<file path="src/rtl/hazard_control_unit.sv">
// Pipeline sequencing controller: load-use stalls, taken-branch flushes and
// data-memory wait freezes with timeout abort, plus saturating stall/flush counters.
module hazard_control_unit #(
   parameter int CNT_W       = 16,
   parameter int MEM_TIMEOUT = 16
) (
   input  logic             clk,
   input  logic             reset,
   input  logic [4:0]       IF_ID_RS1,
   input  logic [4:0]       IF_ID_RS2,
   input  logic             IF_ID_UsesRS2,
   input  logic [4:0]       ID_EX_Rd,
   input  logic             ID_EX_MemRead,
   input  logic             EX_BranchTaken,
   input  logic             EX_MEM_MemReq,
   input  logic             DMEM_Ready,
   output logic             PCWrite,
   output logic             IF_ID_Write,
   output logic             IF_ID_Flush,
   output logic             ID_EX_Flush,
   output logic             Pipe_Hold,
   output logic             MEM_WB_Bubble,
   output logic             mem_timeout,
   output logic [CNT_W-1:0] stall_count,
   output logic [CNT_W-1:0] flush_count
);

   typedef enum logic {RUN, MEM_WAIT} state_t;

   localparam logic [7:0] WAIT_LAST = 8'(MEM_TIMEOUT - 1);

   state_t           state_reg, state_next;
   logic [7:0]       wait_cnt_reg, wait_cnt_next;
   logic             mem_timeout_reg;
   logic [CNT_W-1:0] stall_count_reg, flush_count_reg;

   logic mem_stall;
   logic abort;
   logic load_use;

   assign mem_stall = EX_MEM_MemReq & ~DMEM_Ready;
   assign abort     = (state_reg == MEM_WAIT) & mem_stall & (wait_cnt_reg == WAIT_LAST);
   assign load_use  = ID_EX_MemRead & (ID_EX_Rd != 5'd0) &
                      ((ID_EX_Rd == IF_ID_RS1) | (IF_ID_UsesRS2 & (ID_EX_Rd == IF_ID_RS2)));

   always_comb begin
      PCWrite       = 1'b1;
      IF_ID_Write   = 1'b1;
      IF_ID_Flush   = 1'b0;
      ID_EX_Flush   = 1'b0;
      Pipe_Hold     = 1'b0;
      MEM_WB_Bubble = 1'b0;
      if (reset) begin
         PCWrite       = 1'b0;
         IF_ID_Write   = 1'b0;
         IF_ID_Flush   = 1'b1;
         ID_EX_Flush   = 1'b1;
         MEM_WB_Bubble = 1'b1;
      end else if (mem_stall && !abort) begin
         // Whole pipe frozen; branch and load-use re-evaluate once memory answers.
         PCWrite       = 1'b0;
         IF_ID_Write   = 1'b0;
         Pipe_Hold     = 1'b1;
         MEM_WB_Bubble = 1'b1;
      end else begin
         MEM_WB_Bubble = abort;
         if (EX_BranchTaken) begin
            IF_ID_Flush = 1'b1;
            ID_EX_Flush = 1'b1;
         end else if (load_use) begin
            PCWrite     = 1'b0;
            IF_ID_Write = 1'b0;
            ID_EX_Flush = 1'b1;
         end
      end
   end

   always_comb begin
      state_next    = RUN;
      wait_cnt_next = 8'd0;
      if (mem_stall && !abort) begin
         state_next    = MEM_WAIT;
         wait_cnt_next = (state_reg == RUN) ? 8'd1 : wait_cnt_reg + 8'd1;
      end
   end

   always_ff @(posedge clk) begin
      if (reset) begin
         state_reg       <= RUN;
         wait_cnt_reg    <= 8'd0;
         mem_timeout_reg <= 1'b0;
         stall_count_reg <= '0;
         flush_count_reg <= '0;
      end else begin
         state_reg       <= state_next;
         wait_cnt_reg    <= wait_cnt_next;
         mem_timeout_reg <= mem_timeout_reg | abort;
         if (!PCWrite && stall_count_reg != {CNT_W{1'b1}})
            stall_count_reg <= stall_count_reg + 1'b1;
         if (IF_ID_Flush && flush_count_reg != {CNT_W{1'b1}})
            flush_count_reg <= flush_count_reg + 1'b1;
      end
   end

   assign mem_timeout = mem_timeout_reg;
   assign stall_count = stall_count_reg;
   assign flush_count = flush_count_reg;

endmodule

</file>
<file path="config.mk">
export PLATFORM = ihp-sg13g2
export DESIGN_NAME = hazard_control_unit
export DESIGN_NICKNAME = d
export VERILOG_FILES = /design/src/rtl/hazard_control_unit.sv
export SDC_FILE = /design/constraint.sdc
export NUM_CORES = 1
export LEC_CHECK = 0
export BUFFER_PORTS_ARGS = -buffer_cell sg13g2_buf_2
export CAP_MARGIN = 15
export CORE_MARGIN = 30
export CORE_UTILIZATION = 45
export DETAILED_ROUTE_END_ITERATION = 10
export PLACE_DENSITY = 0.7
export SLEW_MARGIN = 20
export SYNTH_ARGS = -nofsm -noshare
export SYNTH_HDL_FRONTEND = slang
export SYNTH_SLANG_ARGS = --single-unit
</file>
<file path="constraint.sdc">
create_clock -name clk -period 1.7 [get_ports clk]
set_input_delay 0 -clock clk [delete_from_list [all_inputs] [get_ports clk]]
set_output_delay 0 -clock clk [all_outputs]
set_load 0.02 [all_outputs]
</file>
Word level (Yosys, flattened, before mapping)
Index checks and enable logic that the tools add are counted.
{"block": "word_totals", "word_cells": 49, "out_inout_bits": 39, "regBits": 42}
{"block": "op_classes", "reduce_logical": 8, "add_sub_neg": 3, "muxes": 16, "eq_ne": 5, "bitwise_logic": 11}
{"operator": "$add A16 B1 Y16 const B", "n": 2}
{"operator": "$ne A16 B16 Y1 const B", "n": 2}
{"operator": "$mux W1", "n": 16}
{"operator": "$eq A5 B5 Y1", "n": 2}
{"operator": "$add A8 B1 Y8 const B", "n": 1}
{"operator": "$eq A8 B4 Y1 const B", "n": 1}
{"operator": "$and A1 B1 Y1", "n": 6}
{"operator": "$reduce_bool A5 Y1", "n": 1}
{"operator": "$logic_and A1 B1 Y1", "n": 3}
{"operator": "$not A1 Y1", "n": 3}
{"operator": "$reduce_or A3 Y1", "n": 1}
{"operator": "$logic_not A1 Y1", "n": 2}
{"operator": "$or A1 B1 Y1", "n": 2}
{"operator": "$reduce_or A2 Y1", "n": 1}

Logic depth before layout (Yosys ltp)
Gate-level depths: netlist (run 1).
{"block": "depth", "word_depth": 10, "ltp_mapped": 9}

Worst setup path before layout (run 1)
OpenSTA, ideal clock, no wires.
{"block": "synth_path", "path_kind": "register -> register", "startpoint": "register stall_count_reg[2] (netlist: stall_count[2])", "endpoint": "register stall_count_reg[12] (netlist: stall_count[12])", "required_ns": 1.578, "path_buffers": 0, "setup_time_ns": 0.122, "arrival_time_ns": 1.178, "path_stages_with_launch": 7, "setup_slack_ns": 0.400, "cell_sequence": "dfrbpq_1 -> nand4_1 -> or3_1 -> a21oi_1 -> nand4_1 -> nor2b_1 -> mux2_1"}
{"block": "synth_between", "elab_chain_len": 2, "word_cells_on_any_way": 3}
{"item": "start: declaration", "line_no": "35", "text": "logic [CNT_W-1:0] stall_count_reg, flush_count_reg;"}
{"item": "start signal: assignment", "line_no": "99", "text": "stall_count_reg <= stall_count_reg + 1'b1;"}
{"item": "branches (longest 2 deep; another with $add A16 B1 Y16)"}
Several ways; the timed one is not identified.
A chain may end at the register's enable or synchronous reset.

Worst setup path in the final report (run 1)
{"block": "layout_path", "startpoint": "register wait_cnt_reg[0]", "endpoint": "output ID_EX_Flush"}
{"block": "layout_between", "elab_chain_len": 6}
{"item": "start: declaration", "line_no": "33", "text": "logic [7:0] wait_cnt_reg, wait_cnt_next;"}
{"item": "start signal: assignment", "line_no": "96", "text": "wait_cnt_reg <= wait_cnt_next;"}
{"item": "$eq A8 B4 Y1", "line_no": "42", "text": "assign abort = (state_reg == MEM_WAIT) & mem_stall & (wait_cnt_reg == WAIT_LAST);"}
{"item": "$and A1 B1 Y1", "line_no": "42"}
{"item": "$logic_not A1 Y1", "line_no": "59", "text": "end else if (mem_stall && !abort) begin"}
{"item": "$logic_and A1 B1 Y1", "line_no": "59"}
{"item": "$mux W1", "line_no": "59"}
{"item": "$mux W1", "line_no": "53", "text": "if (reset) begin"}
{"item": "end: declaration", "line_no": "20", "text": "output logic ID_EX_Flush,"}
Every way passes these cells.

==> impl_metrics.py, run 1 <==
metrics = {
    "floorplanning": {
        "chipWidth_um": 157,
        "die_y_um": 157,
        "core_area_sq_mm": 0.00912,
        "taps": 0,
        "initial_utilization_pct": 46.5,
        "ios": 61,
        "die_area_sq_mm": 0.0247,
        "num_rows": 25,
    },
    "clock_network": {
        "cts.sinks": 42,
        "root_buffer": "buf_4",
        "cts_tree": "done",
        "path_clk_slew_ns": 0.05,
        "worstSkewPairLatency_ns": 0.23,
        "htree_levels": 3,
        "cts_made_buffers": 9,
        "cts_buffer_depth": 2,
    },
    "routing": {
        "dr.pass1.iters": 4,
        "metal4_length_um": 179,
        "wire_per_inst_um": 23.0,
        "vias": 1972,
        "drc": 0,
        "avgViaCountPerCell": 5.19,
        "wl_um": 8750,
        "drt-initial-drc-count": 105,
        "drt-metal2-wl_um": 4820,
        "ant_nets": 0,
        "metal3WireLength_um": 3750,
    },
    "critical_path": {
        "endpoint_kind": "primary output",
        "r2r-end": "flush_count[14]",
        "crit_type": "register to primary output",
        "cp_cell_sequence": "and4_1, and3_1, o21ai_1, nand2_1, a21o_1, buf_2",
        "cpPeakStageDelay_ns": 0.32,
        "crit_slowest_cell": "o21ai_1",
        "reg2reg_depth": 6,
        "crit_arrival_ns": 1.47,
        "r2r-start": "wait_cnt_reg[0]",
        "cpLargestDelayFamily": "compound AO/OA/AOI/OAI gates",
        "rrSetupSlack_ns": 0.25,
        "path_buf_inv": 1,
        "crit_start": "wait_cnt_reg[0]",
        "critPathLaunchType": "register",
        "required_ns": 1.70,
        "worstPathMaxFanout": 8,
    },
    "global_routing": {
        "grt_pass1_wl_um": 13400,
        "grtUsageTotal_pct": 4.96,
        "grt_start_max_net_pins": 9,
        "antenna_found_initial": 0,
        "overflow": 0,
        "first_global_vias": 2079,
    },
    "yosys": {
        "synth_top_cells_by_count": "dfrbpq_1, nor2_1, inv_1, xor2_1, nand3_1",
        "yosysWarnings": 1,
        "synth_top_cell_by_area": "dfrbpq_1",
        "ys_seq_area_share_pct": 48.5,
        "synth_area_leaders": "dfrbpq_1, xor2_1, nor2_1, nand3_1, a21oi_1",
        "post_synth_num_cell_types": 32,
        "synth_top_area_share_pct": 48.5,
        "synth_most_common_cell": "dfrbpq_1",
        "ys.flop_type": "dfrbpq_1",
        "synth_seq_cells": 42,
        "netlist_area_sq_mm": 0.00424,
        "synthCells": 259,
        "syn_area_per_cell_sq_um": 16.4,
    },
    "hold_path": {
        "min-delay-start": "DMEM_Ready",
        "hold_path_end": "mem_timeout",
        "hold_depth": 4,
        "hold_class": "input port to register",
    },
    "final_layout": {
        "area_delta_synth_final_pct": 24.3,
        "fin_nets": 398,
        "seqCellArea_sq_mm": 0.00206,
        "n_antenna_cell": 0,
        "fin_util_pct": 57.8,
        "fill_cells": 513,
        "multiInputGateArea_sq_mm": 0.00199,
        "drive_gt1_share_pct": 19.2,
    },
    "sta": {
        "relSlewSlack_pct": 85.0,
        "finalSetupTns_ns": 0,
        "hold_viol_final": 0,
        "period_share_pct": 86.3,
        "rsz0062_at_grt": "false",
        "maxSlewViolCount": 0,
        "setup_viol": 0,
        "fin_crit_ns": 1.47,
        "tightestPinTransition_ns": 0.376,
        "clock.fmax_ghz": 0.682,
        "final.setup_skew_ns": 0.00422,
        "fanout_violations": 0,
    },
    "run": {
        "drv_cap": 0,
    },
    "placed_design": {
        "place_congestion": 0.516,
        "io_buffers": 60,
        "dp_hpwl_um": 7280,
    },
    "power": {
        "pwr_density_cell_mw_per_mm2": 363,
        "ir_drop_uv": 2060,
        "leakage_uw": 0.259,
    },
    "outcome": {
        "status": "finished clean",
    },
}
## cell usage in the layout (no fill, tap or decap), drive strengths merged
cell type | netlist | final
nand4 | 11 | 11
or4 | 1 | 1
nor3 | 10 | 10
or2 | 1 | 1
nand3 | 16 | 16
or3 | 2 | 2
o21ai | 7 | 7
nand2 | 13 | 13
nor2 | 35 | 35
mux2 | 7 | 7
nor2b | 10 | 10
a21o | 8 | 8
a22oi | 2 | 2
dfrbpq | 42 | 42
nor4 | 4 | 4
dlygate4sd3 | 0 | 1
buf | 9 | 82
and2 | 4 | 4
tiehi | 1 | 42
a221oi | 2 | 2
xor2 | 19 | 19
inv | 19 | 25
and3 | 4 | 4
and4 | 7 | 7
a21oi | 15 | 15
xnor2 | 8 | 8
nand2b | 2 | 2
## cell type report
type                    count  area share (%)
multi-input cells         188            37.7
flip-flops and latches     42            39.0
inverters                  19            1.96
repair buffers             74            12.4
tie cells                  42            5.78
clock inverters             6           0.620
clock buffers               9            2.48
## logic make-up (layout without fill, tap and decap cells)
group / count (synthesis) / count (layout) / share of synthesized area [%]
compound gates: 34 / 34 / 8.30
xor+xnor: 27 / 27 / 9.24
buf+inv: 28 / 108 / 4.49
flops: 42 / 42 / 48.5
mux: 7 / 7 / 2.99
other cells: 1 / 42 / 0.171
simple gates: 120 / 120 / 26.3
## layer usage
| metal | GRT usage, % | up-vias | share of wire (%) |
|---|---|---|---|
| Metal1 | - | 1116 | - |
| Metal2 | 12.5 | 825 | 55 |
| Metal3 | 7.82 | 31 | 43 |
| Metal4 | 0 | 0 | 2.0 |
| Metal5 | 0 | - | 0 |
## worst min-delay path, stage by stage
cell and delay (ns):
buf_2 0.06, nor2b_2 0.05, a21oi_1 0.08, nor2_1 0.03
## timing repair
item                                    4_1_cts  5_1_grt
gates resized for setup                       0        0
setup buffers                                 0        3
endpoints found under the setup margin        0        2
hold buffers                                  1        0
hold endpoints to repair                      3        0
## report_power, final
group,total [uW],switching (uW),internal [uW]
Sequential,1360,9.68,1350
Clock,433,227,205
Combinational,125,75.2,50.2
## how the worst max path moves through the flow
| stage | end | slack (ns) | cells past startpoint |
|---|---|---|---|
| floorplan | stall_count[12] | 0.40 | 6 |
| global placement | stall_count[12] | 0.28 | 8 |
| detailed placement | stall_count[11] | 0.25 | 8 |
| CTS | PCWrite | 0.14 | 7 |
| global route | PCWrite | 0.09 | 7 |
| finish | ID_EX_Flush | 0.23 | 6 |
## metrics by stage
| stage | std cells | instance area, sq um | hold WS (ns) | total power, uW | worst slack [ns] |
|---|---|---|---|---|---|
| after floorplan | 300 | 4540 | 0.0736 | 1440 | 0.400 |
| after global placement | 361 | 5070 | 0.191 | 1490 | 0.276 |
| after detailed placement | 361 | 5070 | 0.193 | 1500 | 0.254 |
| after CTS | 377 | 5250 | 0.00981 | 1930 | 0.141 |
| after global routing | 380 | 5270 | 0.00380 | 1980 | 0.0880 |
| final | 380 | 5270 | 0.0276 | 1910 | 0.233 |
No activity file was read; power rests on OpenSTA's default activity.
==> run 2, diff against run 1 <==
==> constraint.sdc (replaced) <==
create_clock -name clk -period 1.5 [get_ports clk]
set_input_delay 0 -clock clk [delete_from_list [all_inputs] [get_ports clk]]
set_output_delay 0 -clock clk [all_outputs]
set_load 0.02 [all_outputs]
==> run 2 against run 1 <==
Compared with the run above: critical path depth is 2 higher; cell count is 1.8% higher; first-iteration DRC count is 5.7% lower; combinational power is 20% higher; die area stayed put; clock-buffer cell count stayed put; core utilization is 0.84 points higher; power is 14% higher; sequential share of layout area is 0.56 points lower; sequential cell count stayed put; via count is 1.8% higher; largest cell class unchanged.
==> impl_metrics.py, run 2 (synthesized netlist as in run 1, its figures left out) <==
metrics = {
    "global_routing": {
        "antenna_found_initial": 0,
        "overflow": 0,
        "first_global_vias": 2009,
        "grtUsageTotal_pct": 4.82,
        "grt_start_max_net_pins": 9,
        "grt_pass1_wl_um": 13000,
    },
    "routing": {
        "drc": 0,
        "drt-initial-drc-count": 99,
        "wl_um": 8610,
        "maxUsedRoutingLayer": "Metal4",
        "wire_per_inst_um": 22.2,
        "metal3WireLength_um": 3730,
        "dr.pass1.iters": 4,
        "avgViaCountPerCell": 5.19,
        "drt-metal2-wl_um": 4720,
        "metal4_length_um": 153,
        "vias": 2008,
        "ant_nets": 0,
    },
    "final_layout": {
        "seqCellArea_sq_mm": 0.00206,
        "multiInputGateArea_sq_mm": 0.00199,
        "drive_gt1_share_pct": 19.6,
        "fin_nets": 405,
        "layout.cells.most_common": "buf_2",
        "area_delta_synth_final_pct": 26.0,
        "stdcell_area_sq_mm": 0.00535,
        "final_cell_mix": "buf_2, dfrbpq_1, tiehi",
        "fin_util_pct": 58.6,
        "fill_cells": 501,
        "n_antenna_cell": 0,
    },
    "floorplanning": {
        "die_area_sq_mm": 0.0247,
        "num_rows": 25,
        "taps": 0,
        "die_y_um": 157,
        "ios": 61,
        "core_area_sq_mm": 0.00912,
        "chipWidth_um": 157,
        "initial_utilization_pct": 46.5,
    },
    "power": {
        "finalPower_uw": 2180,
        "leakage_uw": 0.257,
        "ir_drop_uv": 2740,
        "pwr_density_cell_mw_per_mm2": 408,
    },
    "sta": {
        "tightestPinTransition_ns": 0.365,
        "relSlewSlack_pct": 85.4,
        "fanout_violations": 0,
        "setup_viol": 0,
        "final.setup_skew_ns": 0.00609,
        "fin_crit_ns": 1.37,
        "finalSetupTns_ns": 0,
        "maxSlewViolCount": 0,
        "period_share_pct": 91.4,
        "clock.fmax_ghz": 0.730,
        "hold_viol_final": 0,
    },
    "critical_path": {
        "endpoint_kind": "primary output",
        "worstPathMaxFanout": 7,
        "crit_slowest_cell": "dfrbpq_1",
        "crit_arrival_ns": 1.37,
        "crit_type": "register to primary output",
        "cp_cell_sequence": "nor4_2, nand3_1, a21oi_1, o21ai_1, buf_4, buf_1, inv_1, buf_2",
        "critPathLaunchType": "register",
        "cpLargestDelayFamily": "buffers and inverters",
        "path_buf_inv": 4,
        "cpPeakStageDelay_ns": 0.23,
        "required_ns": 1.50,
    },
    "clock_network": {
        "htree_levels": 3,
        "cts_tree": "done",
        "worstSkewPairLatency_ns": 0.23,
        "cts_resized": 0,
        "cts_made_buffers": 9,
        "cts.sinks": 42,
        "cts_buffer_depth": 2,
        "root_buffer": "buf_4",
        "path_clk_slew_ns": 0.04,
    },
    "placed_design": {
        "placed_area_sq_mm": 0.00510,
        "io_buffers": 60,
        "dp_hpwl_um": 6980,
        "place_congestion": 0.515,
    },
    "run": {
        "drv_cap": 0,
    },
    "outcome": {
        "status": "finished clean",
    },
    "hold_path": {
        "hold_class": "input port to register",
    },
}
run 2: final cells by class:
cell class / count / area share [%]
tie cells: 42 / 5.70
clock buffers: 9 / 2.44
flip-flops and latches: 42 / 38.5
multi-input cells: 188 / 37.2
inverters: 19 / 1.93
repair buffers: 81 / 13.7
clock inverters: 6 / 0.611
run 2: repair_timing:
action | 4_1_cts | 5_1_grt
hold endpoints to repair | 0 | 1
setup buffers | 0 | 6
hold buffers | 0 | 1
setup endpoints to repair | 0 | 6
run 2: path summary, 6_finish.rpt:
check | startpoint | end | slack (ns) | depth (start not counted)
max | wait_cnt_reg[4] | IF_ID_Write | 0.13 | 8
max reg2reg | wait_cnt_reg[4] | stall_count[12] | 0.15 | 9
min | EX_MEM_MemReq | mem_timeout | 0.07 | 4
min reg2reg | mem_timeout | mem_timeout | 0.29 | 2
run 2: per-layer routing:
| layer | GRT usage (%) | vias up |
|---|---|---|
| Metal1 | - | 1130 |
| Metal2 | 12.4 | 853 |
| Metal3 | 7.45 | 25 |
| Metal4 | 0 | 0 |
| Metal5 | 0 | - |
run 2: report_power, final:
part	internal, uW	total [uW]	switching (uW)
clock	233	498	265
sequential	1530	1540	10.7
combinational	63.4	150	86.5
total	1820	2180	362
run 2: tightest hold or removal path: cells and delay by family:
| family | cells | cell delay (ns) |
|---|---|---|
| AND/OR/NAND/NOR | 2 | 0.13 |
| AO/OA/AOI/OAI | 1 | 0.08 |
| buffers and inverters | 1 | 0.06 |
run 2: stage by stage:
stage	setup slack (ns)	cells	hold slack (ns)
floorplan	0.200	300	0.0736
detailed placement	0.0901	365	0.254
global route	-0.00431	387	0.0406
CTS	0.0602	380	0.00379
global placement	0.0993	365	0.247
finish	0.129	387	0.0719
==> run 3, diff against run 2 <==
--- a/config.mk
+++ b/config.mk
@@ -5,6 +5,7 @@
 export SDC_FILE = /design/constraint.sdc
 export NUM_CORES = 1
 export LEC_CHECK = 0
+export ABC_AREA = 1
 export BUFFER_PORTS_ARGS = -buffer_cell sg13g2_buf_2
 export CAP_MARGIN = 15
 export CORE_MARGIN = 30
==> run 3 against run 2 <==
Compared with the run above: die area barely moved; clock power barely moved; combinational power grew 20%; clock-buffer cell count stayed put; sequential cell count is the same; power is 1.5% higher; critical endpoint is now stall_count[0]; core utilization increased by 4.8 points; the flow now finishes with violations (setup timing); non-clock buffer count up 29; cell count is 17% higher; design area increased by 8.2%; synthesized cell count up 14%.
==> impl_metrics.py, run 3 <==
metrics = {
    "critical_path": {
        "worstPathMaxFanout": 8,
        "crit_type": "register to register",
        "endpoint_kind": "register",
        "cp_cell_sequence": "nand2_2, nor3_2, nand4_1, nor3_2, nand3_1, nor3_2, nand3_1, buf_4, nand2_2, buf_1, nand2_1, and2_1",
        "cpPeakStageDelay_ns": 0.20,
        "critPathLaunchType": "register",
        "path_buf_inv": 2,
        "crit_arrival_ns": 1.66,
        "required_ns": 1.63,
        "crit_slowest_cell": "nand4_1",
        "cp_common_cell": "nor3_2",
        "cpLargestDelayFamily": "simple AND/OR/NAND/NOR gates",
    },
    "clock_network": {
        "path_clk_slew_ns": 0.05,
        "worstSkewPairLatency_ns": 0.24,
        "cts_made_buffers": 9,
        "cts.sinks": 42,
        "cts_buffer_depth": 2,
        "cts_tree": "done",
        "root_buffer": "buf_4",
        "htree_levels": 3,
    },
    "global_routing": {
        "overflow": 0,
        "first_global_vias": 2180,
        "antenna_found_initial": 0,
        "grt_start_max_net_pins": 9,
        "grtUsageTotal_pct": 5.23,
        "grt_pass1_wl_um": 14000,
    },
    "sta": {
        "rsz0062_at_grt": "true",
        "period_share_pct": 102,
        "clock.fmax_ghz": 0.655,
        "hold_viol_final": 0,
        "final.setup_skew_ns": 0.00685,
        "relSlewSlack_pct": 89.9,
        "setup_viol": 3,
        "setup_ws_ns": -0.0261,
        "fanout_violations": 0,
        "fin_crit_ns": 1.53,
        "tightestPinTransition_ns": 0.254,
        "maxSlewViolCount": 0,
    },
    "floorplanning": {
        "ios": 61,
        "initial_utilization_pct": 46.5,
        "num_rows": 25,
        "core_area_sq_mm": 0.00912,
        "die_area_sq_mm": 0.0247,
        "taps": 0,
        "die_y_um": 157,
        "chipWidth_um": 157,
    },
    "yosys": {
        "synth_compound_area_share_pct": 8.05,
        "ys_seq_area_share_pct": 48.6,
        "syn_area_per_cell_sq_um": 14.3,
        "synth_comb_area_leader": "simple AND/OR/NAND/NOR gates",
        "yosysWarnings": 1,
        "synthCells": 296,
        "synth_area_leaders": "dfrbpq_1, nand2_1, nor2_1, a21oi_1, inv_1",
        "synth_top_area_share_pct": 48.6,
        "netlist_area_sq_mm": 0.00424,
        "synth_top_cells_by_count": "nand2_1, dfrbpq_1, inv_1, nor2_1, a21oi_1",
        "synth_most_common_cell": "nand2_1",
        "synth_mux_area_share_pct": 0,
        "synthSimpleGateAreaFrac_pct": 28.5,
        "synth_seq_cells": 42,
        "post_synth_num_cell_types": 28,
        "synth_top_cell_by_area": "dfrbpq_1",
        "synthXorXnorAreaFrac_pct": 6.85,
        "ys.flop_type": "dfrbpq_1",
    },
    "outcome": {
        "status": "complete, but fails checks",
        "failed_checks": "setup timing",
    },
    "final_layout": {
        "n_antenna_cell": 0,
        "area_delta_synth_final_pct": 36.5,
        "final_cell_mix": "buf_2, tiehi, buf_1",
        "drive_gt1_share_pct": 29.4,
        "fin_nets": 471,
        "layout.cells.most_common": "buf_2",
        "fill_cells": 501,
    },
    "power": {
        "pwr-share-comb_pct": 8.1,
        "finalPower_uw": 2220,
        "p_seq_share_pct": 69.5,
        "p_sw_uw": 379,
        "p_int_uw": 1840,
        "leakage_uw": 0.232,
        "switching_share_pct": 17.1,
        "clock_power_share_pct": 22.4,
        "ir_drop_uv": 4540,
        "pwr_density_cell_mw_per_mm2": 383,
    },
    "routing": {
        "drt-initial-drc-count": 115,
        "drt-metal2-wl_um": 5730,
        "ant_nets": 0,
        "metal3WireLength_um": 3620,
        "avgViaCountPerCell": 5.02,
        "wl_um": 9590,
        "drc": 0,
        "vias": 2272,
        "metal4_length_um": 232,
        "wire_per_inst_um": 21.2,
        "dr.pass1.iters": 4,
    },
    "placed_design": {
        "dp_hpwl_um": 7270,
        "io_buffers": 60,
        "place_congestion": 0.501,
        "dp_slack_ns": -0.0258,
    },
    "run": {
        "drv_cap": 0,
    },
    "hold_path": {
        "hold_class": "input port to register",
    },
}
-- run 3: metrics by stage --
stage	cells	utilization, %	instance area [sq um]	TNS (ns)	hold slack (ns)
2_1_floorplan	337	-	4530	0	0.156
3_3_place_gp	412	56.9	5190	0	0.203
3_5_place_dp	412	56.9	5190	-0.0621	0.204
4_1_cts	442	60.3	5490	0	0.0485
5_1_grt	453	63.4	5780	-2.75	0.0585
6_report	453	63.4	5780	-0.0333	0.0465
-- run 3: power by group through the flow --
stage               registers (uW)  clock network (uW)  logic (uW)
floorplan                     1570                   0        81.3
global placement              1560                   0         158
detailed placement            1560                   0         161
CTS                           1540                 513         164
global route                  1540                 557         200
finish                        1540                 497         180
-- run 3: area by class of cell --
cell class | instances | area, sq um | area share [%]
Sequential cell | 42 | 2070 | 35.7
Multi-Input combinational cell | 201 | 1990 | 34.3
Clock buffer | 9 | 131 | 2.26
Tie cell | 42 | 305 | 5.27
Inverter | 43 | 256 | 4.42
Clock inverter | 6 | 32.7 | 0.565
Timing Repair Buffer | 110 | 1010 | 17.4
-- run 3: final timing paths --
kind,slack (ns),to,startpoint,cells past startpoint
hold / removal,0.05,state_reg,DMEM_Ready,4
setup reg to reg,-0.03,stall_count[0],stall_count[1],12
setup / recovery,-0.03,stall_count[0],stall_count[1],12
hold reg to reg,0.28,wait_cnt_reg[0],wait_cnt_reg[0],1
-- run 3: routing by layer --
layer / GRT usage, % / share of wire [%]
Metal2: 14.4 / 60
Metal3: 7.37 / 38
Metal4: 0 / 2.4
Metal5: 0 / 0
-- run 3: cells by family after synthesis --
kind of cell    count (synthesis)
simple gates                  145
buf+inv                        52
flops                          42
compound gates                 36
xor+xnor                       20
other cells                     1
-- run 3: timing repair --
action | 4_1_cts | 5_1_grt
hold buffers | 1 | 0
endpoints found under the setup margin | 11 | 35
pin swaps | 2 | 18
endpoints found under the hold margin | 1 | 0
resized for setup | 4 | 51
setup buffers | 14 | 15
-- run 3: worst register-to-register path, stage delays in order (launching register included) --
cell and delay (ns):
dfrbpq_1 0.19, nand2_2 0.06, nor3_2 0.09, nand4_1 0.20, nor3_2 0.14, nand3_1 0.14, nor3_2 0.09, nand3_1 0.09
buf_4 0.11, nand2_2 0.10, buf_1 0.09, nand2_1 0.04, and2_1 0.07
